## src/rtl/png_pkg.sv

```systemverilog
// Shared PNG encoder definitions: zlib wrapper state encoding, zlib header
// constants, the Adler-32 modulus and the FCHECK helper.
package png_pkg;

    typedef enum logic [2:0] {
        ST_IDLE     = 3'd0,
        ST_HDR0     = 3'd1,
        ST_HDR1     = 3'd2,
        ST_DATA     = 3'd3,
        ST_WAIT_ADL = 3'd4,
        ST_TRL      = 3'd5,
        ST_DONE     = 3'd6
    } zlib_state_t;

    localparam logic [3:0]  ZLIB_CM_DEFLATE = 4'd8;
    localparam int unsigned ADLER_MOD       = 65521;

    // FCHECK makes the big-endian 16-bit header word a multiple of 31 (FDICT = 0).
    function automatic logic [4:0] zlib_fcheck(input logic [7:0] cmf, input logic [1:0] flevel);
        int unsigned rem;
        rem = (32'(cmf) * 32'd256 + 32'(flevel) * 32'd64) % 32'd31;
        return 5'((32'd31 - rem) % 32'd31);
    endfunction

endpackage

```

## src/rtl/png_zlib_wrap.sv

```systemverilog
// Wraps a raw DEFLATE byte stream into a zlib stream: CMF/FLG header, deflate
// bytes, big-endian Adler-32 trailer. Optional macro PNG_ZLIB_BYTE_CNT_EN adds
// an output byte counter (zlib_byte_cnt) for the IDAT length field.
module png_zlib_wrap
    import png_pkg::*;
#(
    parameter int WINDOW_LOG = 15,
    parameter int FLEVEL     = 0
) (
    input  logic        clk,
    input  logic        rstn,
    input  logic        zlib_start,
    input  logic        zlib_abort,
    output logic        adler32_init,
    input  logic [31:0] adler32_in,
    input  logic        adler32_fin,
    input  logic [7:0]  def_data,
    input  logic        def_vld,
    input  logic        def_last,
    output logic        def_rdy,
    output logic [7:0]  zlib_data,
    output logic        zlib_vld,
    output logic        zlib_last,
    input  logic        zlib_rdy,
    output logic        zlib_busy,
    output logic        zlib_done,
    output logic [2:0]  dbg_state
`ifdef PNG_ZLIB_BYTE_CNT_EN
    ,
    output logic [31:0] zlib_byte_cnt
`endif
);

    localparam logic [7:0] CMF = {4'(WINDOW_LOG - 8), ZLIB_CM_DEFLATE};
    localparam logic [7:0] FLG = {2'(FLEVEL), 1'b0, zlib_fcheck(CMF, 2'(FLEVEL))};

    // Handshakes: a byte moves when valid && ready in the same cycle; a source
    // holds data and valid stable until then. def_rdy is combinational.
    zlib_state_t r_state;
    zlib_state_t w_next_state;

    logic [7:0]  r_data;
    logic        r_vld;
    logic        r_last;
    logic [31:0] r_adler;
    logic        r_adl_got;
    logic [1:0]  r_trl_idx;
    logic        r_init;
    logic        r_done;

    logic        w_load_ok;
    logic        w_load;
    logic [7:0]  w_load_byte;
    logic        w_load_last;
    logic        w_init;
    logic        w_done;

    assign w_load_ok = !r_vld || zlib_rdy;

    always_ff @(posedge clk or negedge rstn) begin
        if (!rstn) begin
            r_state <= ST_IDLE;
        end else begin
            r_state <= w_next_state;
        end
    end

    always_comb begin
        w_next_state = r_state;
        w_load       = 1'b0;
        w_load_byte  = 8'h00;
        w_load_last  = 1'b0;
        w_init       = 1'b0;
        w_done       = 1'b0;
        def_rdy      = 1'b0;
        case (r_state)
            ST_IDLE: begin
                if (zlib_start) begin
                    w_init       = 1'b1;
                    w_next_state = ST_HDR0;
                end
            end
            ST_HDR0: begin
                if (w_load_ok) begin
                    w_load       = 1'b1;
                    w_load_byte  = CMF;
                    w_next_state = ST_HDR1;
                end
            end
            ST_HDR1: begin
                if (w_load_ok) begin
                    w_load       = 1'b1;
                    w_load_byte  = FLG;
                    w_next_state = ST_DATA;
                end
            end
            ST_DATA: begin
                def_rdy = w_load_ok;
                if (def_vld && w_load_ok) begin
                    w_load      = 1'b1;
                    w_load_byte = def_data;
                    if (def_last) begin
                        // A final Adler value arriving alongside def_last is latched this edge.
                        w_next_state = (r_adl_got || adler32_fin) ? ST_TRL : ST_WAIT_ADL;
                    end
                end
            end
            ST_WAIT_ADL: begin
                if (r_adl_got) begin
                    w_next_state = ST_TRL;
                end
            end
            ST_TRL: begin
                if (w_load_ok) begin
                    w_load = 1'b1;
                    case (r_trl_idx)
                        2'd0:    w_load_byte = r_adler[31:24];
                        2'd1:    w_load_byte = r_adler[23:16];
                        2'd2:    w_load_byte = r_adler[15:8];
                        default: w_load_byte = r_adler[7:0];
                    endcase
                    if (r_trl_idx == 2'd3) begin
                        w_load_last  = 1'b1;
                        w_next_state = ST_DONE;
                    end
                end
            end
            ST_DONE: begin
                if (r_vld && r_last && zlib_rdy) begin
                    w_done       = 1'b1;
                    w_next_state = ST_IDLE;
                end
            end
            default: w_next_state = ST_IDLE;
        endcase
        if (zlib_abort) begin
            w_next_state = ST_IDLE;
            w_load       = 1'b0;
            w_init       = 1'b0;
            w_done       = 1'b0;
        end
    end

    always_ff @(posedge clk or negedge rstn) begin
        if (!rstn) begin
            r_data    <= 8'h00;
            r_vld     <= 1'b0;
            r_last    <= 1'b0;
            r_adler   <= 32'h0;
            r_adl_got <= 1'b0;
            r_trl_idx <= 2'd0;
            r_init    <= 1'b0;
            r_done    <= 1'b0;
        end else begin
            r_init <= w_init;
            r_done <= w_done;
            if (zlib_abort) begin
                r_vld  <= 1'b0;
                r_last <= 1'b0;
            end else if (w_load) begin
                r_vld  <= 1'b1;
                r_data <= w_load_byte;
                r_last <= w_load_last;
            end else if (zlib_rdy) begin
                r_vld  <= 1'b0;
                r_last <= 1'b0;
            end
            if (r_state != ST_TRL) begin
                r_trl_idx <= 2'd0;
            end else if (w_load) begin
                r_trl_idx <= r_trl_idx + 2'd1;
            end
            // Last adler32_fin within a stream wins; IDLE ignores it.
            if (zlib_abort || w_init) begin
                r_adl_got <= 1'b0;
            end else if (r_state != ST_IDLE && adler32_fin) begin
                r_adler   <= adler32_in;
                r_adl_got <= 1'b1;
            end
        end
    end

`ifdef PNG_ZLIB_BYTE_CNT_EN
    logic [31:0] r_byte_cnt;

    always_ff @(posedge clk or negedge rstn) begin
        if (!rstn) begin
            r_byte_cnt <= 32'h0;
        end else if (w_init) begin
            r_byte_cnt <= 32'h0;
        end else if (r_vld && zlib_rdy) begin
            r_byte_cnt <= r_byte_cnt + 32'd1;
        end
    end

    assign zlib_byte_cnt = r_byte_cnt;
`endif

    assign zlib_data    = r_data;
    assign zlib_vld     = r_vld;
    assign zlib_last    = r_last;
    assign adler32_init = r_init;
    assign zlib_done    = r_done;
    assign zlib_busy    = (r_state != ST_IDLE);
    assign dbg_state    = r_state;

endmodule

```

## config.mk

```make
export PLATFORM = ihp-sg13g2
export DESIGN_NAME = png_zlib_wrap
export DESIGN_NICKNAME = d
export VERILOG_FILES = /design/src/rtl/png_pkg.sv /design/src/rtl/png_zlib_wrap.sv
export SDC_FILE = /design/constraint.sdc
export NUM_CORES = 1
export LEC_CHECK = 0
export BUFFER_PORTS_ARGS = -buffer_cell sg13g2_buf_2
export CELL_PAD_IN_SITES_DETAIL_PLACEMENT = 1
export CELL_PAD_IN_SITES_GLOBAL_PLACEMENT = 2
export CORE_UTILIZATION = 37
export DETAILED_ROUTE_END_ITERATION = 6
export PLACE_DENSITY_LB_ADDON = 0.3
export REMOVE_ABC_BUFFERS = 1
export SLEW_MARGIN = 20
export SYNTH_ARGS = -nofsm -noshare
export SYNTH_HDL_FRONTEND = slang
export SYNTH_SLANG_ARGS = --single-unit
```

## constraint.sdc

```tcl
create_clock -name clk -period 1.2 [get_ports clk]
set_input_delay 0.12 -clock clk [delete_from_list [all_inputs] [get_ports clk]]
set_output_delay 0.12 -clock clk [all_outputs]
set_load 0.02 [all_outputs]
```

Yosys cells after proc, flatten, opt, wreduce, memory -nomap -nowiden

Cells that the tools add are included.

Flip-flop bits (word level): 50
Bits in latches: 0
RAM bits: 0
Bits in read-only memories: 0
Input port bits: 48
Output and inout port bits: 17
Memories: 0

$add $sub $neg: 1
Multipliers: 0
Divide/modulo/power cells: 0
Magnitude comparators: 0
Equal/unequal tests: 19
Shifts and indexed selects: 0
Multiplexer cells: 41
Bitwise operators: 2
Reduce and logical (&&, ||, !) cells: 18

Operator list:

| cell                  | number |
|---|---|
| $pmux W8 S4           | 1 |
| $mux W3               | 10 |
| $ne A3 B3 Y1 const B  | 10 |
| $pmux W8 S3           | 1 |
| $mux W1               | 22 |
| $pmux W3 S7           | 1 |
| $mux W8               | 2 |
| $eq A3 B3 Y1 const B  | 3 |
| $reduce_and A9 Y1     | 1 |
| $mux W7               | 1 |
| $eq A3 B2 Y1 const B  | 2 |
| $reduce_bool A3 Y1    | 2 |
| $eq A2 B2 Y1 const B  | 2 |
| $logic_and A1 B1 Y1   | 4 |
| $mux W2               | 2 |
| $reduce_and A2 Y1     | 2 |
| $reduce_bool A2 Y1    | 2 |
| $eq A3 B1 Y1 const B  | 1 |
| $logic_not A3 Y1      | 1 |
| $logic_or A1 B1 Y1    | 3 |
| $reduce_or A3 Y1      | 1 |
| $add A2 B1 Y2 const B | 1 |
| $eq A2 B1 Y1 const B  | 1 |
| $logic_not A2 Y1      | 1 |
| other kinds (3)       | 4 |

Depth between registers and ports, before layout

Gate-level depths: netlist of the first run.

Depth in word-level cells: 8
Gate-level depth with buffers: 8
Gate-level depth less buffers: 5

Least setup slack after synthesis of the first run

Ideal clock, no wire load.

Kind: reg-to-reg
Start point: register r_state[1], in the netlist dbg_state[1]
End point: register r_data[3], in the netlist zlib_data[3]
Setup time: 0.128 ns
Arrival: 1.098 ns
Required time: 1.072 ns
Setup slack: -0.026 ns
Cell stages (with the launch flop): 8
Buffers on the path: 2
Path through: dfrbpq_1 buf_8 nand2b_1 nor3_1 and2_1 buf_2 a22oi_1 o21ai_1

Longest elaborated chain between the ends: 5
Elaborated cells on any way between the ends: 9
Those cells by class: eq/ne: 4; mux: 3; reduce/logical: 2

Ends and longest elaborated chain:

| item                                       | RTL line             | text |
|---|---|---|
| start, declared                            | png_zlib_wrap.sv:39  | `zlib_state_t r_state;` |
| start signal, assigned                     | png_zlib_wrap.sv:64  | `r_state <= w_next_state;` |
| $eq A3 B3 Y1, or another cell as far along | png_zlib_wrap.sv:76  | `case (r_state)` |
| $reduce_or A3 Y1 (no line)                 | -                    |  |
| $pmux W1 S2                                | png_zlib_wrap.sv:76  |  |
| $mux W1                                    | png_zlib_wrap.sv:136 | `if (zlib_abort) begin` |
| $reduce_and A2 Y1 (no line)                | -                    |  |
| end signal, assigned                       | png_zlib_wrap.sv:162 | `r_data <= w_load_byte;` |
| end, declared                              | png_zlib_wrap.sv:42  | `logic [7:0] r_data;` |

Parallel ways exist; a longest one is shown, timed or not.
A chain may end at the register's enable or synchronous reset.

Final worst setup path of the first run

Start point: register r_vld, in the netlist zlib_vld
End point: register r_state[1], in the netlist dbg_state[1]

Longest elaborated chain between the ends: 5
Elaborated cells on any way between the ends: 11
Those cells by class: eq/ne: 5; reduce/logical: 6

Ends and longest elaborated chain:

| item                          | RTL line             | text |
|---|---|---|
| start, declared               | png_zlib_wrap.sv:43  | `logic r_vld;` |
| start signal, assigned        | png_zlib_wrap.sv:147 | `r_vld <= 1'b0;` |
| start signal, assigned        | png_zlib_wrap.sv:158 | `r_vld <= 1'b0;` |
| start signal, assigned        | png_zlib_wrap.sv:161 | `r_vld <= 1'b1;` |
| $logic_not A1 Y1              | png_zlib_wrap.sv:58  | `assign w_load_ok = !r_vld \|\| zlib_rdy;` |
| $logic_or A1 B1 Y1            | png_zlib_wrap.sv:58  |  |
| $logic_and A1 B1 Y1           | png_zlib_wrap.sv:99  | `if (def_vld && w_load_ok) begin` |
| $ne A3 B3 Y1 (no line)        | -                    |  |
| $reduce_and A9 Y1 (no line) * | -                    |  |

Every way passes the cells marked *; elsewhere a longest branch is shown, timed or not.

==> impl_metrics.ini, run 1 <==
[outcome]
outcome = finished clean

[timing]
skew_ns = 0.00708
drv_fanout = 0
finalWorstSetupSlack_ns = 0.0743
finalSetupViolations = 0
post-route-period-util_pct = 93.8
max_freq_mhz = 888
fin_crit_ns = 1.13
slew_viol_final = 0
tightest_slew_ns = 0.244
finalHoldViolations = 0
max_slew_margin_pct = 90.3

[clock_tree]
clkSlewWorstSetupHoldPaths_ns = 0.05
cts_tree = done
clkSinkCount = 50
root_buffer = buf_4
cts_buffer_depth = 2
ctsHtreeMaxLevel = 3
ctsHoldBuffers = 0
clk_latency_ns = 0.23
numCtsBuffers = 9

[die]
initial_core_util_pct = 38.2
die-area_mm2 = 0.0206
taps = 0
dieHeight_um = 144
pin_count = 65
fp.coreArea_mm2 = 0.0114
num_rows = 28
die_w_um = 144

[critical_path]
crit_buf_inv = 0
crit_arrival_ns = 1.24
worst_setup_path_start_kind = register
cp.required_ns = 1.31
crit_fanout = 5
crit_chain = nand3_1, nor2b_1, or4_1, o21ai_1, a21oi_1
slowest_delay_ns = 0.29
cp-end-kind = register
slowest_stage = or4_1
critPathKind = reg2reg
crit_family = simple AND/OR/NAND/NOR gates

[synth]
ys_seq_elements = 50
ys_seq_area_share_pct = 56.0
synthCells = 194
synth.distinct_cells = 27
syn_area_per_cell_um2 = 22.5
syn_area_mm2 = 0.00437
yosys_warnings = 1

[placed_design]
place_inst = 280
place_area_mm2 = 0.00514
gp_congestion = 0.500
dp.final_hpwl_um = 7180
io_buffers = 64
place_worst_setup_slack_ns = 0.0625

[power_and_ir_drop]
p_leak_uw = 0.391
fin_total_pwr_uw = 5570
netSwitchingFraction_pct = 22.2
seqPwrFrac_pct = 61.8
vdd_drop_max_mv = 7.95
power.internal_uw = 4330
power.density_mw_per_mm2 = 1050
power.switching_uw = 1240
clockPowerShare_pct = 11.8
power.share.combinational_pct = 26.4

[final_layout]
fin_nets = 340
num_antenna_cells = 0
drive_gt1_share_pct = 30.7
fillers = 754
final_cells = 296
final_area_mm2 = 0.00533
area_growth_pct = 21.8

[grt]
grtUsageTotal_pct = 6.06
grt_pass1_wl_um = 13600
antenna_found_initial = 0
grt_overflow = 0
grt_max_degree = 9
first_global_vias = 2016

[routing]
drc = 0
ant_nets = 0
routedWlPerCell_um = 30.0
route.vias.total = 1740
first_pass_iters = 4
postRouteWirelength_um = 8890
drtIter0Drc = 76
viasPerCell = 5.88

[worst_hold_path]
min_path_type = in2reg

[flow_run]
maxCapViolations = 0
## cell families (layout without fill, tap and decap cells)
| logic type | after synthesis | in the layout | synth area share (%) |
|---|---|---|---|
| AO/OA/AOI/OAI | 31 | 31 | 7.09 |
| AND/OR/NAND/NOR | 54 | 54 | 11.1 |
| XOR/XNOR | 2 | 2 | 0.664 |
| buffers and inverters | 15 | 117 | 4.48 |
| flip-flops | 50 | 50 | 56.0 |
| multiplexers | 42 | 42 | 20.6 |
## power by group through the flow
| stage | sequential (uW) | clock [uW] | combinational [uW] |
|---|---|---|---|
| 5_1_grt | 3520 | 739 | 1620 |
| 6_report | 3440 | 659 | 1470 |
| 3_5_place_dp | 3480 | 0 | 1480 |
| 2_1_floorplan | 3480 | 0 | 882 |
| 4_1_cts | 3450 | 679 | 1480 |
| 3_3_place_gp | 3480 | 0 | 1460 |
## worst reg2reg max path, stage delays in order, from the launching register on
cell and delay, ns:
dfrbpq_1 0.22, nand3_1 0.14, nor2b_1 0.11, or4_1 0.29, o21ai_1 0.17, a21oi_1 0.08
## final cells by class
cell class | instances | area, um2 | share of cell area (%)
sequential | 50 | 2450 | 46.1
multi-input combinational | 129 | 1730 | 32.5
inverter | 4 | 23.6 | 0.443
clock buffer | 9 | 131 | 2.45
timing repair buffer | 98 | 954 | 17.9
clock inverter | 6 | 32.7 | 0.613
## metal layers
metal	track usage, %	wire [um]	up-vias
Metal2	14.8	4950	788
Metal5	0	0	-
Metal3	9.99	3950	0
Metal1	-	-	952
Metal4	0	0	0
## state kept, by name, summed over array words and instances, names as in the netlist
signal        flops
r_trl_idx         2
zlib_data         8
r_adl_got         1
dbg_state         3
zlib_done         1
zlib_last         1
r_adler          32
zlib_vld          1
adler32_init      1
## metrics by stage
step	setup TNS, ns	utilization, %	hold slack [ns]
finish	0	46.6	0.0650
global route	-0.0371	46.6	0.0507
CTS	0	46.4	0.0555
detailed placement	0	45.0	0.276
global placement	0	45.0	0.270
floorplan	-13.46	-	0.173
## path summary, 6_finish.rpt
check                                   from            to  slack (ns)  cells after the start
worst max-delay path                zlib_vld  dbg_state[1]        0.07                      5
worst min-delay path              zlib_start  adler32_init        0.06                      3
worst max register to register      zlib_vld  dbg_state[1]        0.07                      5
worst min register to register  zlib_data[0]  zlib_data[0]        0.28                      2
max in group asynchronous               rstn  dbg_state[1]        0.65                      3
min in group asynchronous               rstn   r_adler[31]        0.15                      1
## what timing repair did
action,4_1_cts,5_1_grt
endpoints found under the setup margin,0,22
resized for setup,0,7
setup buffers,0,1
## cell usage after synthesis
cell type / number / share of area, %
dfrbpq_1: 50 / 56
mux2_1: 35 / 15
nand2_1: 13 / 2.2
o21ai_1: 11 / 2.3
a22oi_1: 9 / 2.2
nor2_1: 9 / 1.5
a21oi_1: 8 / 1.7
mux4_1: 7 / 6.1
nand2b_1: 7 / 1.5
nor2b_1: 6 / 1.2
buf_8: 5 / 2.7
inv_1: 4 / 0.50
nand3_1: 4 / 0.83
nand3b_1: 4 / 1.2
and2_1: 3 / 0.62
buf_2: 3 / 0.62
a21o_1: 2 / 0.58
buf_1: 2 / 0.33
nor2_2: 2 / 0.50
nor3_1: 2 / 0.42
or4_1: 2 / 0.66
a221oi_1: 1 / 0.33
and3_1: 1 / 0.29
buf_4: 1 / 0.33
nand4_1: 1 / 0.25
xnor2_1: 1 / 0.33
xor2_1: 1 / 0.33
## cell usage in the layout (no fill, tap or decap), types with 8 or more instances in the layout
cell	synthesis	routed
mux2_1	35	35
o21ai_1	11	11
a22oi_1	9	9
dfrbpq_1	50	47
buf_4	1	10
buf_1	2	23
a21oi_1	8	8
buf_2	3	67
nand2_1	13	13
inv_1	4	9
nor2_1	9	8
Note: power is estimated with default switching activity, not from simulation.
==> run 2, diff against run 1 <==
- SETUP_SLACK_MARGIN: unset -> 0.3
==> impl_metrics.ini, run 2 (synthesized netlist as in run 1, its figures left out) <==
[outcome]
outcome = finished clean

[routing]
postRouteWirelength_um = 9300
first_pass_iters = 4
routedWlPerCell_um = 29.2
drc = 0
wl_metal3_um = 4000
viasPerCell = 5.81
drtIter0Drc = 65
ant_nets = 0
metal2_length_um = 5270
route.vias.total = 1847
metal4_length_um = 28

[timing]
finalHoldViolations = 0
tightest_slew_ns = 0.252
rsz0062_at_grt = true
slew_viol_final = 0
post-route-period-util_pct = 94.2
fin_crit_ns = 1.13
max_slew_margin_pct = 89.9
drv_fanout = 0
finalWorstSetupSlack_ns = 0.0693
tns_ns = 0
max_freq_mhz = 884
finalSetupViolations = 0
skew_ns = 0.00803

[grt]
grt_max_degree = 9
antenna_found_initial = 0
grt_overflow = 0
grtUsageTotal_pct = 6.35
grt_pass1_wl_um = 14200
first_global_vias = 2091

[die]
pin_count = 65
num_rows = 28
fp.coreArea_mm2 = 0.0114
dieHeight_um = 144
initial_core_util_pct = 38.2
taps = 0
die-area_mm2 = 0.0206
die_w_um = 144

[clock_tree]
clk_latency_ns = 0.23
numCtsBuffers = 9
clkSinkCount = 50
cts_buffer_depth = 2
ctsHoldBuffers = 0
root_buffer = buf_4
cts_tree = done
clkSlewWorstSetupHoldPaths_ns = 0.05
ctsHtreeMaxLevel = 3

[power_and_ir_drop]
vdd_drop_max_mv = 7.39
power.density_mw_per_mm2 = 1030
clockPowerShare_pct = 11.1
netSwitchingFraction_pct = 22.5
seqPwrFrac_pct = 57.9
power.switching_uw = 1340
power.internal_uw = 4610
p_leak_uw = 0.369
power.share.combinational_pct = 31.0

[critical_path]
critPathKind = reg2reg
cp-end-kind = register
r2r_start = dbg_state[0]
crit_arrival_ns = 1.25
crit_fanout = 6
worst_setup_path_start_kind = register
startpoint = dbg_state[0]
r2r_end = dbg_state[0]
cp.required_ns = 1.32
endpoint = dbg_state[0]
reg2regPathDepth = 7
r2r_slack_ns = 0.07

[placed_design]
place_worst_setup_slack_ns = 0.0625
gp_congestion = 0.500
dp.final_hpwl_um = 7180
io_buffers = 64
place_area_mm2 = 0.00514
place_inst = 280

[worst_hold_path]
hold_start = zlib_start
min_path_type = in2reg

[final_layout]
final_area_mm2 = 0.00577
fin_util_pct = 50.5
area_growth_pct = 32.0
top_register = r_adler
layout_commonest_cell = buf_2
drive_gt1_share_pct = 36.5
final_cell_mix = buf_2, dfrbpq_1, mux2_1, buf_1, buf_8
fin_nets = 362
largest_reg_flops = 32
final_cells = 318
num_antenna_cells = 0

[flow_run]
maxCapViolations = 0
==> run 2: stage by stage <==
| stage | hold WS, ns | power [uW] |
|---|---|---|
| after floorplan | 0.173 | 4360 |
| after global routing | 0.0496 | 6270 |
| after CTS | 0.0555 | 5910 |
| after detailed placement | 0.276 | 4960 |
| after global placement | 0.270 | 4940 |
| final | 0.0628 | 5950 |
==> run 2: area by class of cell <==
| type | count | area [um2] |
|---|---|---|
| fill | 741 | 5660 |
| clock buffer | 9 | 131 |
| sequential | 50 | 2460 |
| timing repair buffer | 120 | 1360 |
| inverter | 4 | 23.6 |
| clock inverter | 6 | 32.7 |
| multi-input combinational | 129 | 1760 |
==> run 2: routing by layer <==
layer   part of all wire (%)  up-vias  track usage, %
Metal4                  0.30        0               0
Metal1                     -      997               -
Metal3                    43        8            10.1
Metal5                     0        -               0
Metal2                    57      842            16.0
==> run 2: critical path, stage by stage (launching register included) <==
cell,delay (ns)
dfrbpq_2,0.23
buf_8,0.09
nand3b_1,0.07
nor2b_1,0.04
or4_1,0.26
buf_1,0.10
nor2_2,0.06
mux2_1,0.16
==> run 2: worst min-delay path by stage <==
| stage | to | slack (ns) | cells after the start |
|---|---|---|---|
| CTS | adler32_init | 0.06 | 3 |
| floorplan | dbg_state[1] | 0.17 | 1 |
| global route | r_adler[10] | 0.05 | 2 |
| detailed placement | zlib_data[0] | 0.28 | 2 |
| global placement | zlib_data[0] | 0.27 | 2 |
| finish | adler32_init | 0.06 | 3 |
==> run 2: power by group through the flow <==
stage	logic, uW	clock network, uW	registers [uW]
2_1_floorplan	882	0	3480
3_3_place_gp	1460	0	3480
3_5_place_dp	1480	0	3480
4_1_cts	1770	680	3460
5_1_grt	2010	742	3520
6_report	1850	658	3450
==> run 2: repair_timing <==
item,CTS,global route
resized for setup,34,10
pin swaps,10,3
setup buffers,18,5
endpoints found under the setup margin,49,49
==> run 3, diff against run 2 <==
- clock period: 1.2 -> 1.25 ns (I/O delays scaled with it)
==> impl_metrics.ini, run 3 (synthesized netlist as in run 1, its figures left out) <==
[outcome]
outcome = finished clean

[clock_tree]
clk_latency_ns = 0.24
ctsHtreeMaxLevel = 3
clkSlewWorstSetupHoldPaths_ns = 0.05
cts_buffer_depth = 2
numCtsBuffers = 9
ctsHoldBuffers = 0
cts_tree = done
root_buffer = buf_4
clkSinkCount = 50

[routing]
routedWlPerCell_um = 29.8
metal2_length_um = 5590
viasPerCell = 5.82
ant_nets = 0
metal4_length_um = 77
drc = 0
postRouteWirelength_um = 9690
wl_metal3_um = 4020
highest_layer = Metal4
route.vias.total = 1891
drtIter0Drc = 72
first_pass_iters = 4

[die]
initial_core_util_pct = 38.2
taps = 0
num_rows = 28
die_w_um = 144
die-area_mm2 = 0.0206
dieHeight_um = 144
fp.coreArea_mm2 = 0.0114
pin_count = 65

[critical_path]
endpoint = dbg_state[1]
crit_buf_inv = 2
cp_num_cells = 7
r2r_end = dbg_state[1]
reg2regPathDepth = 7
slowest_stage = or4_1
cp.required_ns = 1.37
cp-end-kind = register
r2r_slack_ns = 0.14
critPathKind = reg2reg
r2r_start = dbg_state[0]
crit_fanout = 5
worst_setup_path_start_kind = register
crit_family = simple AND/OR/NAND/NOR gates
crit_arrival_ns = 1.24
startpoint = dbg_state[0]
crit_chain = buf_2, nor2_2, nor2b_1, or4_1, buf_1, o21ai_1, a21oi_1
slowest_delay_ns = 0.28

[final_layout]
fin_nets = 369
area_growth_pct = 34.2
final_cell_mix = buf_2, dfrbpq_1, mux2_1, buf_1, buf_4
drive_gt1_share_pct = 37.8
layout_commonest_cell = buf_2
top_register = r_adler
num_antenna_cells = 0
largest_reg_flops = 32
final_area_mm2 = 0.00587

[placed_design]
gp_congestion = 0.495
io_buffers = 64
dp.final_hpwl_um = 7130
place_area_mm2 = 0.00507

[worst_hold_path]
min_path_type = in2reg

[timing]
fin_crit_ns = 1.11
tightest_slew_ns = 0.233
max_slew_margin_pct = 90.7
finalHoldViolations = 0
slew_viol_final = 0
rsz0062_at_grt = true
max_freq_mhz = 898
post-route-period-util_pct = 89.1
finalSetupViolations = 0
drv_fanout = 0
skew_ns = 0.00653

[power_and_ir_drop]
p_leak_uw = 0.366
power.density_mw_per_mm2 = 992
vdd_drop_max_mv = 9.64
fin_total_pwr_uw = 5820

[grt]
first_global_vias = 2085
grt_max_degree = 9
antenna_found_initial = 0
grt_pass1_wl_um = 14400
grt_overflow = 0
grtUsageTotal_pct = 6.53

[flow_run]
maxCapViolations = 0
## run 3: worst register-to-register path, stage delays in order (launching register included)
cell      delay [ns]
dfrbpq_2        0.22
buf_2           0.10
nor2_2          0.04
nor2b_1         0.07
or4_1           0.28
buf_1           0.10
o21ai_1         0.11
a21oi_1         0.08
## run 3: what timing repair did
| item | in CTS | in global routing |
|---|---|---|
| gates resized for setup | 46 | 15 |
| endpoints found under the setup margin | 45 | 50 |
| setup buffers | 26 | 5 |
| pin swaps | 21 | 15 |
## run 3: cell type report
| type | instances | area [um2] |
|---|---|---|
| fill | 733 | 5560 |
| clock buffer | 9 | 131 |
| clock inverter | 6 | 32.7 |
| inverter | 4 | 25.4 |
| timing repair buffer | 127 | 1450 |
| multi-input combinational | 129 | 1770 |
| sequential | 50 | 2460 |
## run 3: worst min path at each step
stage,startpoint,to,cells after the start
global placement,zlib_data[0],zlib_data[0],2
global route,zlib_abort,r_adl_got,2
CTS,zlib_abort,r_adl_got,2
finish,zlib_abort,r_adl_got,2
detailed placement,zlib_data[0],zlib_data[0],2
floorplan,zlib_abort,dbg_state[1],1
## run 3: where the power goes
part,switching [uW],internal [uW]
Combinational,734,1120
Sequential,247,3070
Clock,363,280
Total,1350,4470
## run 3: stage by stage
| stage | setup slack, ns | TNS [ns] | cells | hold slack, ns | utilization (%) |
|---|---|---|---|---|---|
| floorplan | -0.361 | -11.56 | 183 | 0.178 | - |
| global placement | 0.0628 | 0 | 278 | 0.274 | 44.3 |
| detailed placement | -0.0490 | -0.376 | 279 | 0.276 | 44.4 |
| CTS | 0.186 | 0 | 320 | 0.0324 | 49.7 |
| global route | 0.0608 | 0 | 325 | 0.0332 | 51.3 |
| finish | 0.136 | 0 | 325 | 0.0436 | 51.3 |
## run 3: per-layer routing
layer   up-vias  global-route usage [%]
Metal2      870                    17.1
Metal4        0                       0
Metal1     1001                       -
Metal5        -                       0
Metal3       20                    9.85
